$ cat config.mk
export PLATFORM = asap7
export DESIGN_NAME = ysyx_23060240_ifu
export DESIGN_NICKNAME = d
export VERILOG_FILES = /design/src/rtl/ysyx_23060240_ifu.sv
export SDC_FILE = /design/constraint.sdc
export NUM_CORES = 1
export LEC_CHECK = 0
export ABC_AREA = 1
export BUFFER_PORTS_ARGS = -buffer_cell BUFx4_ASAP7_75t_R
export CORE_UTILIZATION = 35
export CORNER = BC
export DETAILED_ROUTE_END_ITERATION = 10
export GPL_TIMING_DRIVEN = 1
export MAX_ROUTING_LAYER = M5
export PLACE_DENSITY = 0.66
export REMOVE_ABC_BUFFERS = 1
export SETUP_SLACK_MARGIN = 20.0
export SYNTH_ARGS = -nofsm -noshare
export SYNTH_HDL_FRONTEND = slang
export SYNTH_SLANG_ARGS = --single-unit
$ cat constraint.sdc
# times in ps, capacitances in fF
create_clock -name clk -period 490 [get_ports clk]
set_input_delay 24.5 -clock clk [delete_from_list [all_inputs] [get_ports clk]]
set_output_delay 24.5 -clock clk [all_outputs]
set_load 5 [all_outputs]
$ cat src/rtl/ysyx_23060240_ifu.sv
// ysyx_23060240_ifu: instruction fetch unit of the single-issue NPC core.
//
// Holds the architectural PC, issues one word fetch at a time over a
// valid/ready request + one-cycle valid response interface, and hands the
// fetched instruction with its PC to the decoder over valid/ready.
// Redirects from execute override sequential PC+4 in every state.
//
// Optional feature macro: IFU_MISALIGN_CHK_EN
//   When defined, a PC with pc[1:0] != 0 in REQ issues no memory request;
//   the unit goes straight to OUT presenting a nop and raises `misalign`.
//   When undefined, the `misalign` port is absent and pc[1:0] reaches memory
//   unchecked.

module ysyx_23060240_ifu #(
  parameter int                XLEN     = 32,
  parameter logic [XLEN-1:0]   RESET_PC = 32'h8000_0000
) (
  input  logic              clk,
  input  logic              rst,
  input  logic              redirect_valid,
  input  logic [XLEN-1:0]   redirect_pc,
  output logic              imem_req_valid,
  output logic [XLEN-1:0]   imem_req_addr,
  input  logic              imem_req_ready,
  input  logic              imem_resp_valid,
  input  logic [31:0]       imem_resp_data,
  output logic              out_valid,
  output logic [XLEN-1:0]   out_pc,
  output logic [31:0]       out_inst,
  input  logic              out_ready,
  output logic [31:0]       fetch_cnt
`ifdef IFU_MISALIGN_CHK_EN
  ,
  output logic              misalign
`endif
);

  typedef enum logic [1:0] {
    IDLE = 2'd0,
    REQ  = 2'd1,
    WAIT = 2'd2,
    OUT  = 2'd3
  } state_e;

  localparam logic [31:0]     NOP_INST = 32'h0000_0013;
  localparam logic [XLEN-1:0] PC_STEP  = 32'h0000_0004;

  // architectural state
  state_e          state_r;
  logic [XLEN-1:0] pc_r;
  logic            flush_r;
  logic [31:0]     inst_q_r;
  logic [31:0]     cnt_r;
  logic            mis_r;

  // next-state values
  state_e          state_nxt_s;
  logic [XLEN-1:0] pc_nxt_s;
  logic            flush_nxt_s;
  logic [31:0]     inst_q_nxt_s;
  logic [31:0]     cnt_nxt_s;
  logic            mis_nxt_s;

  // low PC bits set means the fetch must be suppressed (feature builds only)
  logic            pc_misaligned_s;

`ifdef IFU_MISALIGN_CHK_EN
  assign pc_misaligned_s = (pc_r[1:0] != 2'b00);
`else
  assign pc_misaligned_s = 1'b0;
`endif

  // state register: synchronous reset abandons any outstanding request
  always_ff @(posedge clk) begin
    if (rst) begin
      state_r  <= IDLE;
      pc_r     <= RESET_PC;
      flush_r  <= 1'b0;
      inst_q_r <= 32'h0000_0000;
      cnt_r    <= 32'h0000_0000;
      mis_r    <= 1'b0;
    end else begin
      state_r  <= state_nxt_s;
      pc_r     <= pc_nxt_s;
      flush_r  <= flush_nxt_s;
      inst_q_r <= inst_q_nxt_s;
      cnt_r    <= cnt_nxt_s;
      mis_r    <= mis_nxt_s;
    end
  end

  // next-state logic: a redirect always wins over the sequential path
  always_comb begin
    state_nxt_s  = state_r;
    pc_nxt_s     = pc_r;
    flush_nxt_s  = flush_r;
    inst_q_nxt_s = inst_q_r;
    cnt_nxt_s    = cnt_r;
    mis_nxt_s    = mis_r;

    case (state_r)
      IDLE: begin
        state_nxt_s = REQ;
        if (redirect_valid) begin
          pc_nxt_s = redirect_pc;
        end else begin
          pc_nxt_s = pc_r;
        end
      end

      REQ: begin
        if (redirect_valid) begin
          // retarget before anything is sent; re-evaluate next cycle
          pc_nxt_s    = redirect_pc;
          state_nxt_s = REQ;
        end else if (pc_misaligned_s) begin
          // no memory access; OUT presents a nop flagged as misaligned
          mis_nxt_s   = 1'b1;
          state_nxt_s = OUT;
        end else if (imem_req_ready) begin
          mis_nxt_s   = 1'b0;
          state_nxt_s = WAIT;
        end else begin
          state_nxt_s = REQ;
        end
      end

      WAIT: begin
        if (imem_resp_valid) begin
          if (flush_r) begin
            // response belongs to a fetch a redirect already killed
            flush_nxt_s = 1'b0;
            state_nxt_s = REQ;
            if (redirect_valid) begin
              pc_nxt_s = redirect_pc;
            end else begin
              pc_nxt_s = pc_r;
            end
          end else begin
            inst_q_nxt_s = imem_resp_data;
            if (redirect_valid) begin
              // captured, but the same-cycle redirect makes it stale
              pc_nxt_s    = redirect_pc;
              flush_nxt_s = 1'b0;
              state_nxt_s = REQ;
            end else begin
              state_nxt_s = OUT;
            end
          end
        end else begin
          if (redirect_valid) begin
            // last redirect wins; the pending response gets dropped
            pc_nxt_s    = redirect_pc;
            flush_nxt_s = 1'b1;
          end else begin
            flush_nxt_s = flush_r;
          end
          state_nxt_s = WAIT;
        end
      end

      OUT: begin
        if (redirect_valid) begin
          pc_nxt_s    = redirect_pc;
          state_nxt_s = REQ;
        end else if (out_ready) begin
          pc_nxt_s    = pc_r + PC_STEP;
          cnt_nxt_s   = cnt_r + 32'd1;
          state_nxt_s = REQ;
        end else begin
          state_nxt_s = OUT;
        end
      end

      default: begin
        state_nxt_s = IDLE;
        pc_nxt_s    = RESET_PC;
        flush_nxt_s = 1'b0;
      end
    endcase
  end

  // output decode: valids drop combinationally on a same-cycle redirect
  always_comb begin
    imem_req_valid = 1'b0;
    out_valid      = 1'b0;
    out_inst       = inst_q_r;
    imem_req_addr  = pc_r;
    out_pc         = pc_r;

    case (state_r)
      REQ: begin
        if (redirect_valid || pc_misaligned_s) begin
          imem_req_valid = 1'b0;
        end else begin
          imem_req_valid = 1'b1;
        end
      end
      OUT: begin
        out_valid = ~redirect_valid;
        if (mis_r) begin
          out_inst = NOP_INST;
        end else begin
          out_inst = inst_q_r;
        end
      end
      default: begin
        imem_req_valid = 1'b0;
        out_valid      = 1'b0;
      end
    endcase
  end

  assign fetch_cnt = cnt_r;

`ifdef IFU_MISALIGN_CHK_EN
  assign misalign = (state_r == OUT) && mis_r;
`endif

endmodule

* After elaboration in Yosys (flattened, before gate mapping)
Cells that the tools add are included.
** Operators by class
- $lt $le $gt $ge :: 0
- Multipliers :: 0
- Div/mod/pow operators :: 0
- Equality and inequality tests :: 5
- Bitwise gates (word level) :: 2
- Mux-type cells :: 17
- Add/subtract/negate cells :: 2
- Reductions and logical operators :: 7
- Shifts and indexed selects :: 0
** Operator list (count)
- two-way mux 32 bit :: 3
- one-hot mux 32 bit (2 select lines) :: 1
- adder 32 x 1 -> 32 bit (second input constant) :: 1
- adder 32 x 3 -> 32 bit (second input constant) :: 1
- two-way mux 2 bit :: 7
- one-hot mux 2 bit (4 select lines) :: 1
- AND reduction 3 bit :: 2
- two-way mux 1 bit :: 5
- equality test 2 bit (second input constant) :: 2
- AND reduction 2 bit :: 2
- != test 3 bit (second input constant) :: 1
- OR reduction 3 bit :: 1
- equality test 2 x 1 -> 1 bit (second input constant) :: 1
- logical NOT 2 bit :: 1
- != test 2 x 1 -> 1 bit (second input constant) :: 1
- inverter 1 bit :: 2
- nonzero test 2 bit :: 1
** Storage, ports and cells
- Bits of input ports :: 70
- Logic and storage cells :: 38
- Latch bits :: 0
- Bits in writable memories :: 0
- Register bits :: 99
- Memories :: 0
- Bits in read-only memories :: 0

* Logic depth before layout (Yosys ltp)
Gate-level depths: netlist (run 1).
- Word-level depth :: 4
- Gate-level depth with buffers :: 9
- Gate-level depth less buffers :: 8

* Least setup slack after synthesis (run 1)
OpenSTA, ideal clock, no wires.
- Path type :: register -> register
- From :: register state_r[1]
- To :: register cnt_r[15] (netlist: fetch_cnt[15])
- Cell stages (with the launch flop) :: 8
- Period minus slack after synthesis :: 196.3 ps
- Data arrival time :: 181.0 ps
- Library setup time :: 15.2 ps
- Setup slack :: 293.7 ps
- Required time :: 474.8 ps
- Path through :: DFFHQNx1 > NOR2x2 > NAND3x2 > NOR3x2 > NAND2x2 > NOR2x2 > AO21x2 > NOR2x2
** Between the ends
- Word-level cells in the longest chain between the ends :: 2
** Ends and longest elaborated chain
- start: declaration :: RTL line 49 : state_e state_r;
- start signal: assignment :: RTL line 83 : state_r <= state_nxt_s;
- equality test 2 bit :: RTL line 101 : case (state_r)
- AND reduction 3 bit (no line)
- end signal: assignment :: RTL line 87 : cnt_r <= cnt_nxt_s;
- end: declaration :: RTL line 53 : logic [31:0] cnt_r;
No other way between the ends.
A chain may end at the register's enable or synchronous reset.

* Final worst setup path (run 1)
- From :: register state_r[1]
- To :: register cnt_r[14] (netlist: fetch_cnt[14])
The elaborated chain is that of the path after synthesis.

==> results.py, run 1 <==
metrics = {
    "outcome": {
        "status": "finished, final reports clean",
    },
    "sta": {
        "setup_viol_count_final": 0,
        "tightestPinTransition_ps": 238,
        "timing.setup.tns_ps": 0,
        "fin_crit_sh_pct": 58.1,
        "clock-skew-final_ps": 5.03,
        "worst_slew_margin_rel_pct": 25.5,
        "timing.fmax_mhz": 3510,
        "setup_repair_after_global_routing_missed_its_margin": "false",
        "slew_violations": 0,
        "final.min_clock_period_ps": 285,
        "finalHoldViolations": 0,
    },
    "worst_setup_path": {
        "cp_slowest_cell": "DFFHQNx1",
        "cpPeakStageDelay_ps": 60,
        "crit_required_ps": 536,
        "path_buf_inv": 0,
        "worst_setup_path_start_kind": "register",
        "critPathMostFrequentCell": "NOR2x2",
        "critical_path.top_delay_family": "simple AND/OR/NAND/NOR gates",
        "path_max_fanout": 25,
        "endpoint_kind": "register",
        "worst_setup_path_class": "register to register",
        "r2r_setup_slack_ps": 205,
        "worst-endpoint-arrival_ps": 330,
        "timing.critical_path.cells": "NOR2x2, NAND2x2, NOR2x2, NAND2x1, NOR2x2, NAND2x1, AND2x2, OA21x2",
    },
    "detailed_routing": {
        "first_pass_iters": 4,
        "violation_count_after_the_first_detailed_route_iteration": 92,
        "drtAntennaViolNets": 0,
        "via_per_inst": 6.46,
        "detail_route.wl_per_cell_um": 2.03,
        "totalWireLength_mm": 2.38,
        "detail_route.drc_violations": 0,
        "routed-via-count": 7560,
    },
    "global_route": {
        "grt_pass1_vias": 7281,
        "busiest_layer": "M2",
        "gr-usage-m2_pct": 18.7,
        "grt_overflow": 0,
        "m3_capacity_usage_during_global_routing_pct": 16.8,
        "m4_usage_pct": 2.46,
        "global_route_wire_length_before_repair_mm": 3.70,
        "pin_count_of_the_biggest_net_entering_global_routing": 71,
        "globalRouteTotalUtil_pct": 10.8,
    },
    "pwr": {
        "power_leakage_nw": 71.1,
        "p_total_mw": 0.660,
        "pwr_density_cell_nw_per_um2": 5410,
        "vdd_ir_drop_max_mv": 2.34,
    },
    "logic_synthesis": {
        "synth_area_leaders": "DFFHQNx1 (30%), NAND2x1 (14%), NOR2x1 (9.7%)",
        "leading_cell_types_by_count_after_synthesis": "NAND2x1 (157), INVx1 (126), NOR2x1 (108)",
        "synth_top_area_share_pct": 29.7,
        "postSynthCellCount": 847,
        "netlist.top_cell.by_area": "DFFHQNx1",
        "synth_seq_cells": 99,
        "synth-main-ff-cell": "DFFHQNx1",
        "avg_inst_size_synth_um2": 0.115,
        "post_synthesis_cell_area_um2": 97.1,
        "count_of_cell_types_in_the_netlist": 35,
        "synth.most_common_cell": "NAND2x1",
        "async_flop_share_pct": 0,
        "synth-seq-area-share_pct": 29.7,
        "synth.yosys.warnings": 1,
    },
    "final_layout": {
        "final_core_utilization_pct": 44.7,
        "diodes": 0,
        "n_fill_cell": 1425,
        "final_layout_size_suffix_gt1_share_pct": 37.1,
        "area_growth_syn_to_layout_pct": 25.6,
        "fin_nets": 1114,
    },
    "die": {
        "io_pins": 200,
        "die_height_um": 18.7,
        "die_area_um2": 348,
        "initial_core_util_pct": 35.6,
        "dieWidth_um": 18.7,
        "total_core_area_um2": 273,
        "fp-row-count": 61,
    },
    "cts": {
        "cts_tree": "built",
        "cts_made_buffers": 9,
        "htreeDepth": 3,
        "clock_latency_on_the_worst_skew_pair_ps": 53,
        "clkSinkCount": 99,
        "cts-root-buf": "BUFx4",
        "cts_buffer_depth": 2,
        "clkSlewWorstSetupHoldPaths_ps": 26,
    },
    "placement": {
        "io_buffers": 199,
        "detailed_place_hpwl_mm": 1.79,
        "gp_routability_congestion": 0.610,
    },
    "run": {
        "drv_cap": 0,
    },
    "min_path": {
        "worst_hold_path_type": "input pin to register",
    },
}
==> cell families (layout without fill, tap and decap cells) <==
group           count (synthesis)  after routing  share of synthesized area (%)
simple gates                  355            355                           35.9
compound gates                193            193                           22.5
flops                          99             99                           29.7
xor+xnor                        3              3                          0.510
buf+inv                       197            399                           11.4
==> stage by stage <==
stage | hold slack (ps) | instance area [µm²] | setup slack [ps] | cells
after floorplan | 19.2 | 91.8 | 201 | 780
after global placement | 47.2 | 116 | 198 | 1101
after detailed placement | 47.1 | 116 | 195 | 1101
after CTS | 0.0535 | 121 | 210 | 1162
after global routing | 0.463 | 122 | 197 | 1171
final | 2.91 | 122 | 205 | 1171
==> layout make-up <==
| cell class | count | area [µm²] | share of cell area, % |
|---|---|---|---|
| clock buffers | 10 | 1.15 | 0.944 |
| clock inverters | 6 | 1.18 | 0.968 |
| multi-input cells | 551 | 57.2 | 46.9 |
| flip-flops and latches | 99 | 28.9 | 23.7 |
| well taps | 122 | 3.56 | 2.92 |
| inverters | 130 | 5.83 | 4.78 |
| repair buffers | 253 | 24.2 | 19.9 |
==> state kept, by name (all words and copies together) (netlist names) <==
signal         flops
fetch_cnt         32
flush_r            1
inst_q_r          32
state_r            2
imem_req_addr     32
==> worst paths after layout <==
kind | cells past startpoint | start | endpoint
max | 8 | state_r[1]$_SDFF_PP0_ | fetch_cnt[14]$_SDFFE_PP0P_
min | 4 | redirect_pc[29] | imem_req_addr[29]$_SDFFE_PP0P_
max reg2reg | 8 | state_r[1]$_SDFF_PP0_ | fetch_cnt[14]$_SDFFE_PP0P_
min reg2reg | 1 | imem_req_addr[4]$_SDFFE_PP0P_ | imem_req_addr[4]$_SDFFE_PP0P_
==> report_power, final <==
group / total [mW] / internal (mW) / switching [mW]
combinational: 0.136 / 0.0671 / 0.0689
clock: 0.203 / 0.0721 / 0.131
sequential: 0.321 / 0.311 / 0.00992
total: 0.660 / 0.450 / 0.210
==> layer usage <==
layer | wire (µm) | share of wire, %
M3 | 1140 | 48
M2 | 952 | 40
M7 | 0 | 0
M6 | 0 | 0
M4 | 189 | 7.9
M5 | 95 | 4.0
==> worst min-delay path: cells and delay by family <==
kind / cells / cell delay, ps
buffers and inverters: 1 / 16
AOI/OAI and AO/OA: 3 / 27
==> repair_timing <==
item / 4_1_cts / 5_1_grt
hold endpoints to repair: 45 / 9
setup buffers: 0 / 0
resized for setup: 0 / 0
hold buffers: 45 / 9
==> cells in the final DEF (no fill, tap or decap), types with 27 or more instances in the layout <==
master,count
BUFx4,208
OAI21x1,43
OA21x2,34
DFFHQNx1,99
NAND2x1,157
NOR2x1,108
OA211x2,43
AOI21x1,34
AO21x1,27
BUFx2,54
INVx1,125
Power figures use the tool's default switching activity.
==> run 2, diff against run 1 <==
- ABC_AREA: 1 -> 0
- PLACE_DENSITY: 0.66 -> 0.68
- clock period: 490 -> 282 ps (I/O delays scaled with it)
==> run 2 against run 1 <==
  * Die area down 17%
  * Cell count down 13%
  * Largest cell class unchanged
  * Combinational power up 74%
  * Sequential power up 73%
  * First-iteration DRC count up 40%
  * Register-to-register slack worse by 180 ps
  * Via count down 8.5%
  * Clock power up 54%
  * Synthesized cell count down 23%
  * Design area down 12%
==> results.py, run 2 <==
metrics = {
    "outcome": {
        "status": "finished, final reports clean",
    },
    "sta": {
        "clock-skew-final_ps": 4.42,
        "fin_crit_sh_pct": 89.4,
        "setup_repair_after_global_routing_missed_its_margin": "false",
        "finalHoldViolations": 0,
        "timing.setup.tns_ps": 0,
        "timing.fmax_mhz": 3970,
        "worst_slew_margin_rel_pct": 50.5,
        "setup_viol_count_final": 0,
        "final.min_clock_period_ps": 252,
        "slew_violations": 0,
        "tightestPinTransition_ps": 159,
    },
    "cts": {
        "htreeDepth": 3,
        "cts_made_buffers": 9,
        "cts_repair_resize_count": 0,
        "clock_latency_on_the_worst_skew_pair_ps": 51,
        "cts_hold_buf": 105,
        "clkSinkCount": 99,
        "cts_tree": "built",
        "clkSlewWorstSetupHoldPaths_ps": 24,
        "cts_buffer_depth": 2,
        "post-cts-setup-buffers": 0,
        "cts-root-buf": "BUFx4",
    },
    "worst_setup_path": {
        "crit-reg2reg-capture": "imem_req_addr[27]$_SDFFE_PP0P_",
        "worst_setup_path_start_kind": "register",
        "endpoint_kind": "register",
        "cpPeakStageDelay_ps": 65,
        "cp_slowest_cell": "OR5x1",
        "crit_required_ps": 331,
        "ff2ff_path_depth": 5,
        "worst_setup_path_class": "register to register",
        "timing.critical_path.cells": "OR5x1, OR5x1, OR4x1, OR3x1, OA211x2",
        "r2r_setup_slack_ps": 30,
        "worst-endpoint-arrival_ps": 301,
        "critPathMostFrequentCell": "OR5x1",
        "path_max_fanout": 12,
        "r2r-start": "imem_req_addr[2]$_SDFFE_PP0P_",
    },
    "logic_synthesis": {
        "synth-seq-area-share_pct": 36.8,
        "leading_cell_types_by_count_after_synthesis": "INVx1 (113), DFFHQNx1 (99), BUFx2 (66)",
        "synth.most_common_cell": "INVx1",
        "netlist.top_cell.by_area": "DFFHQNx1",
        "synth_top_area_share_pct": 36.8,
        "synth_seq_cells": 99,
        "post_synthesis_cell_area_um2": 78.4,
        "postSynthCellCount": 651,
        "synth_area_leaders": "DFFHQNx1 (37%), OA211x2 (7.0%), INVx1 (6.3%)",
        "count_of_cell_types_in_the_netlist": 38,
        "async_flop_share_pct": 0,
        "avg_inst_size_synth_um2": 0.120,
        "synth.yosys.warnings": 1,
        "synth-main-ff-cell": "DFFHQNx1",
    },
    "die": {
        "fp-row-count": 55,
        "io_pins": 200,
        "initial_core_util_pct": 35.4,
        "dieWidth_um": 17.0,
        "total_core_area_um2": 221,
        "die_height_um": 17.0,
        "die_area_um2": 288,
    },
    "min_path": {
        "worst_hold_startpoint": "redirect_pc[19]",
        "hold-path-endpoint": "imem_req_addr[19]$_SDFFE_PP0P_",
        "timing.hold.worst_path_depth": 4,
        "worst_hold_path_type": "input pin to register",
    },
    "pwr": {
        "p_total_mw": 1.10,
        "vdd_ir_drop_max_mv": 2.92,
        "power_leakage_nw": 70.4,
        "pwr_density_cell_nw_per_um2": 10300,
    },
    "final_layout": {
        "layout_commonest_cell": "BUFx4",
        "most_used_cells_in_the_layout_excluding_fill_and_tap_cells": "BUFx4 (208), INVx1 (112), BUFx2 (106)",
        "fin_nets": 974,
        "seqCellArea_um2": 28.9,
        "final_core_utilization_pct": 48.3,
        "multiInputGateArea_um2": 39.1,
        "n_fill_cell": 1120,
        "diodes": 0,
        "area_growth_syn_to_layout_pct": 36.4,
        "final_layout_size_suffix_gt1_share_pct": 51.4,
    },
    "global_route": {
        "global_route_wire_length_before_repair_mm": 3.09,
        "m4_usage_pct": 2.53,
        "grt_overflow": 0,
        "gr-usage-m2_pct": 19.1,
        "globalRouteTotalUtil_pct": 10.8,
        "grt_pass1_vias": 6432,
        "pin_count_of_the_biggest_net_entering_global_routing": 40,
        "busiest_layer": "M2",
        "m3_capacity_usage_during_global_routing_pct": 15.2,
    },
    "placement": {
        "gp_routability_congestion": 0.628,
        "detailed_place_hpwl_mm": 1.46,
        "io_buffers": 199,
    },
    "detailed_routing": {
        "violation_count_after_the_first_detailed_route_iteration": 129,
        "routed-via-count": 6914,
        "detail_route.wl_per_cell_um": 1.97,
        "drtAntennaViolNets": 0,
        "totalWireLength_mm": 2.01,
        "via_per_inst": 6.79,
        "detail_route.drc_violations": 0,
        "first_pass_iters": 4,
    },
    "run": {
        "drv_cap": 0,
    },
}
==> run 2: cell count changes in the layout (fill, tap and decap cells not counted), sizes merged, moves of 20 or more <==
cell | previous run | this run
NAND2 | 167 | 16
NOR2 | 122 | 12
BUF | 263 | 325
OR3 | 0 | 39
OR4 | 3 | 41
OAI21 | 43 | 15
AOI21 | 34 | 8
AO21 | 28 | 48
==> run 2: per-layer routing <==
layer  wire length [µm]  vias to the layer above
M3                  893                      446
M1                    -                     2719
M7                    0                        -
M2                  798                     3607
M5                  129                        0
M6                    0                        0
M4                  183                      142
==> run 2: through the flow <==
step / std cells / setup WS (ps) / cell area [µm²] / hold slack [ps]
2_1_floorplan: 579 / 9.03 / 73.0 / 8.83
3_3_place_gp: 897 / 34.6 / 97.4 / 35.3
3_5_place_dp: 897 / 32.4 / 97.4 / 35.9
4_1_cts: 1018 / 34.8 / 107 / 1.02
5_1_grt: 1019 / 27.9 / 107 / 0.219
6_report: 1019 / 30.0 / 107 / 3.24
==> run 2: critical path, delay by kind of cell (launching register included) <==
family           cells  cell delay (ps)
AND/OR/NAND/NOR      4              169
flip-flops           1               51
AO/OA/AOI/OAI        1               27
==> run 2: worst max path at each step <==
stage	startpoint	to	slack (ps)	depth (start not counted)
after floorplan	state_r[1]$_SDFF_PP0_	inst_q_r[0]$_SDFFE_PP0P_	9	4
after global placement	imem_req_addr[2]$_SDFFE_PP0P_	imem_req_addr[18]$_SDFFE_PP0P_	35	5
after detailed placement	imem_req_addr[2]$_SDFFE_PP0P_	imem_req_addr[27]$_SDFFE_PP0P_	32	5
after CTS	imem_req_addr[2]$_SDFFE_PP0P_	imem_req_addr[27]$_SDFFE_PP0P_	35	5
after global routing	imem_req_addr[2]$_SDFFE_PP0P_	imem_req_addr[27]$_SDFFE_PP0P_	28	5
final	imem_req_addr[2]$_SDFFE_PP0P_	imem_req_addr[27]$_SDFFE_PP0P_	30	5
==> run 2: layout make-up <==
type                    count  share of cell area, %
clock inverters             5                  0.572
inverters                 114                   4.71
well taps                 110                   3.00
repair buffers            314                   27.0
multi-input cells         366                   36.5
clock buffers              11                   1.19
flip-flops and latches     99                   27.0
==> run 2: logic make-up after synthesis <==
kind of cell              count (synthesis)  share of synthesized area, %
DFF                                      99                          36.8
buffers and inverters                   186                          13.4
and+or+nand+nor                         183                          22.7
AOI/OAI and AO/OA                       165                          23.4
xor gates and xnor gates                 18                          3.68
==> run 2: power breakdown <==
group | total, mW | internal (mW) | switching (mW) | leakage (nW)
clock network | 0.312 | 0.120 | 0.192 | 1.29
registers | 0.556 | 0.540 | 0.0155 | 16.2
logic | 0.236 | 0.127 | 0.108 | 53.0
total | 1.10 | 0.788 | 0.315 | 70.4
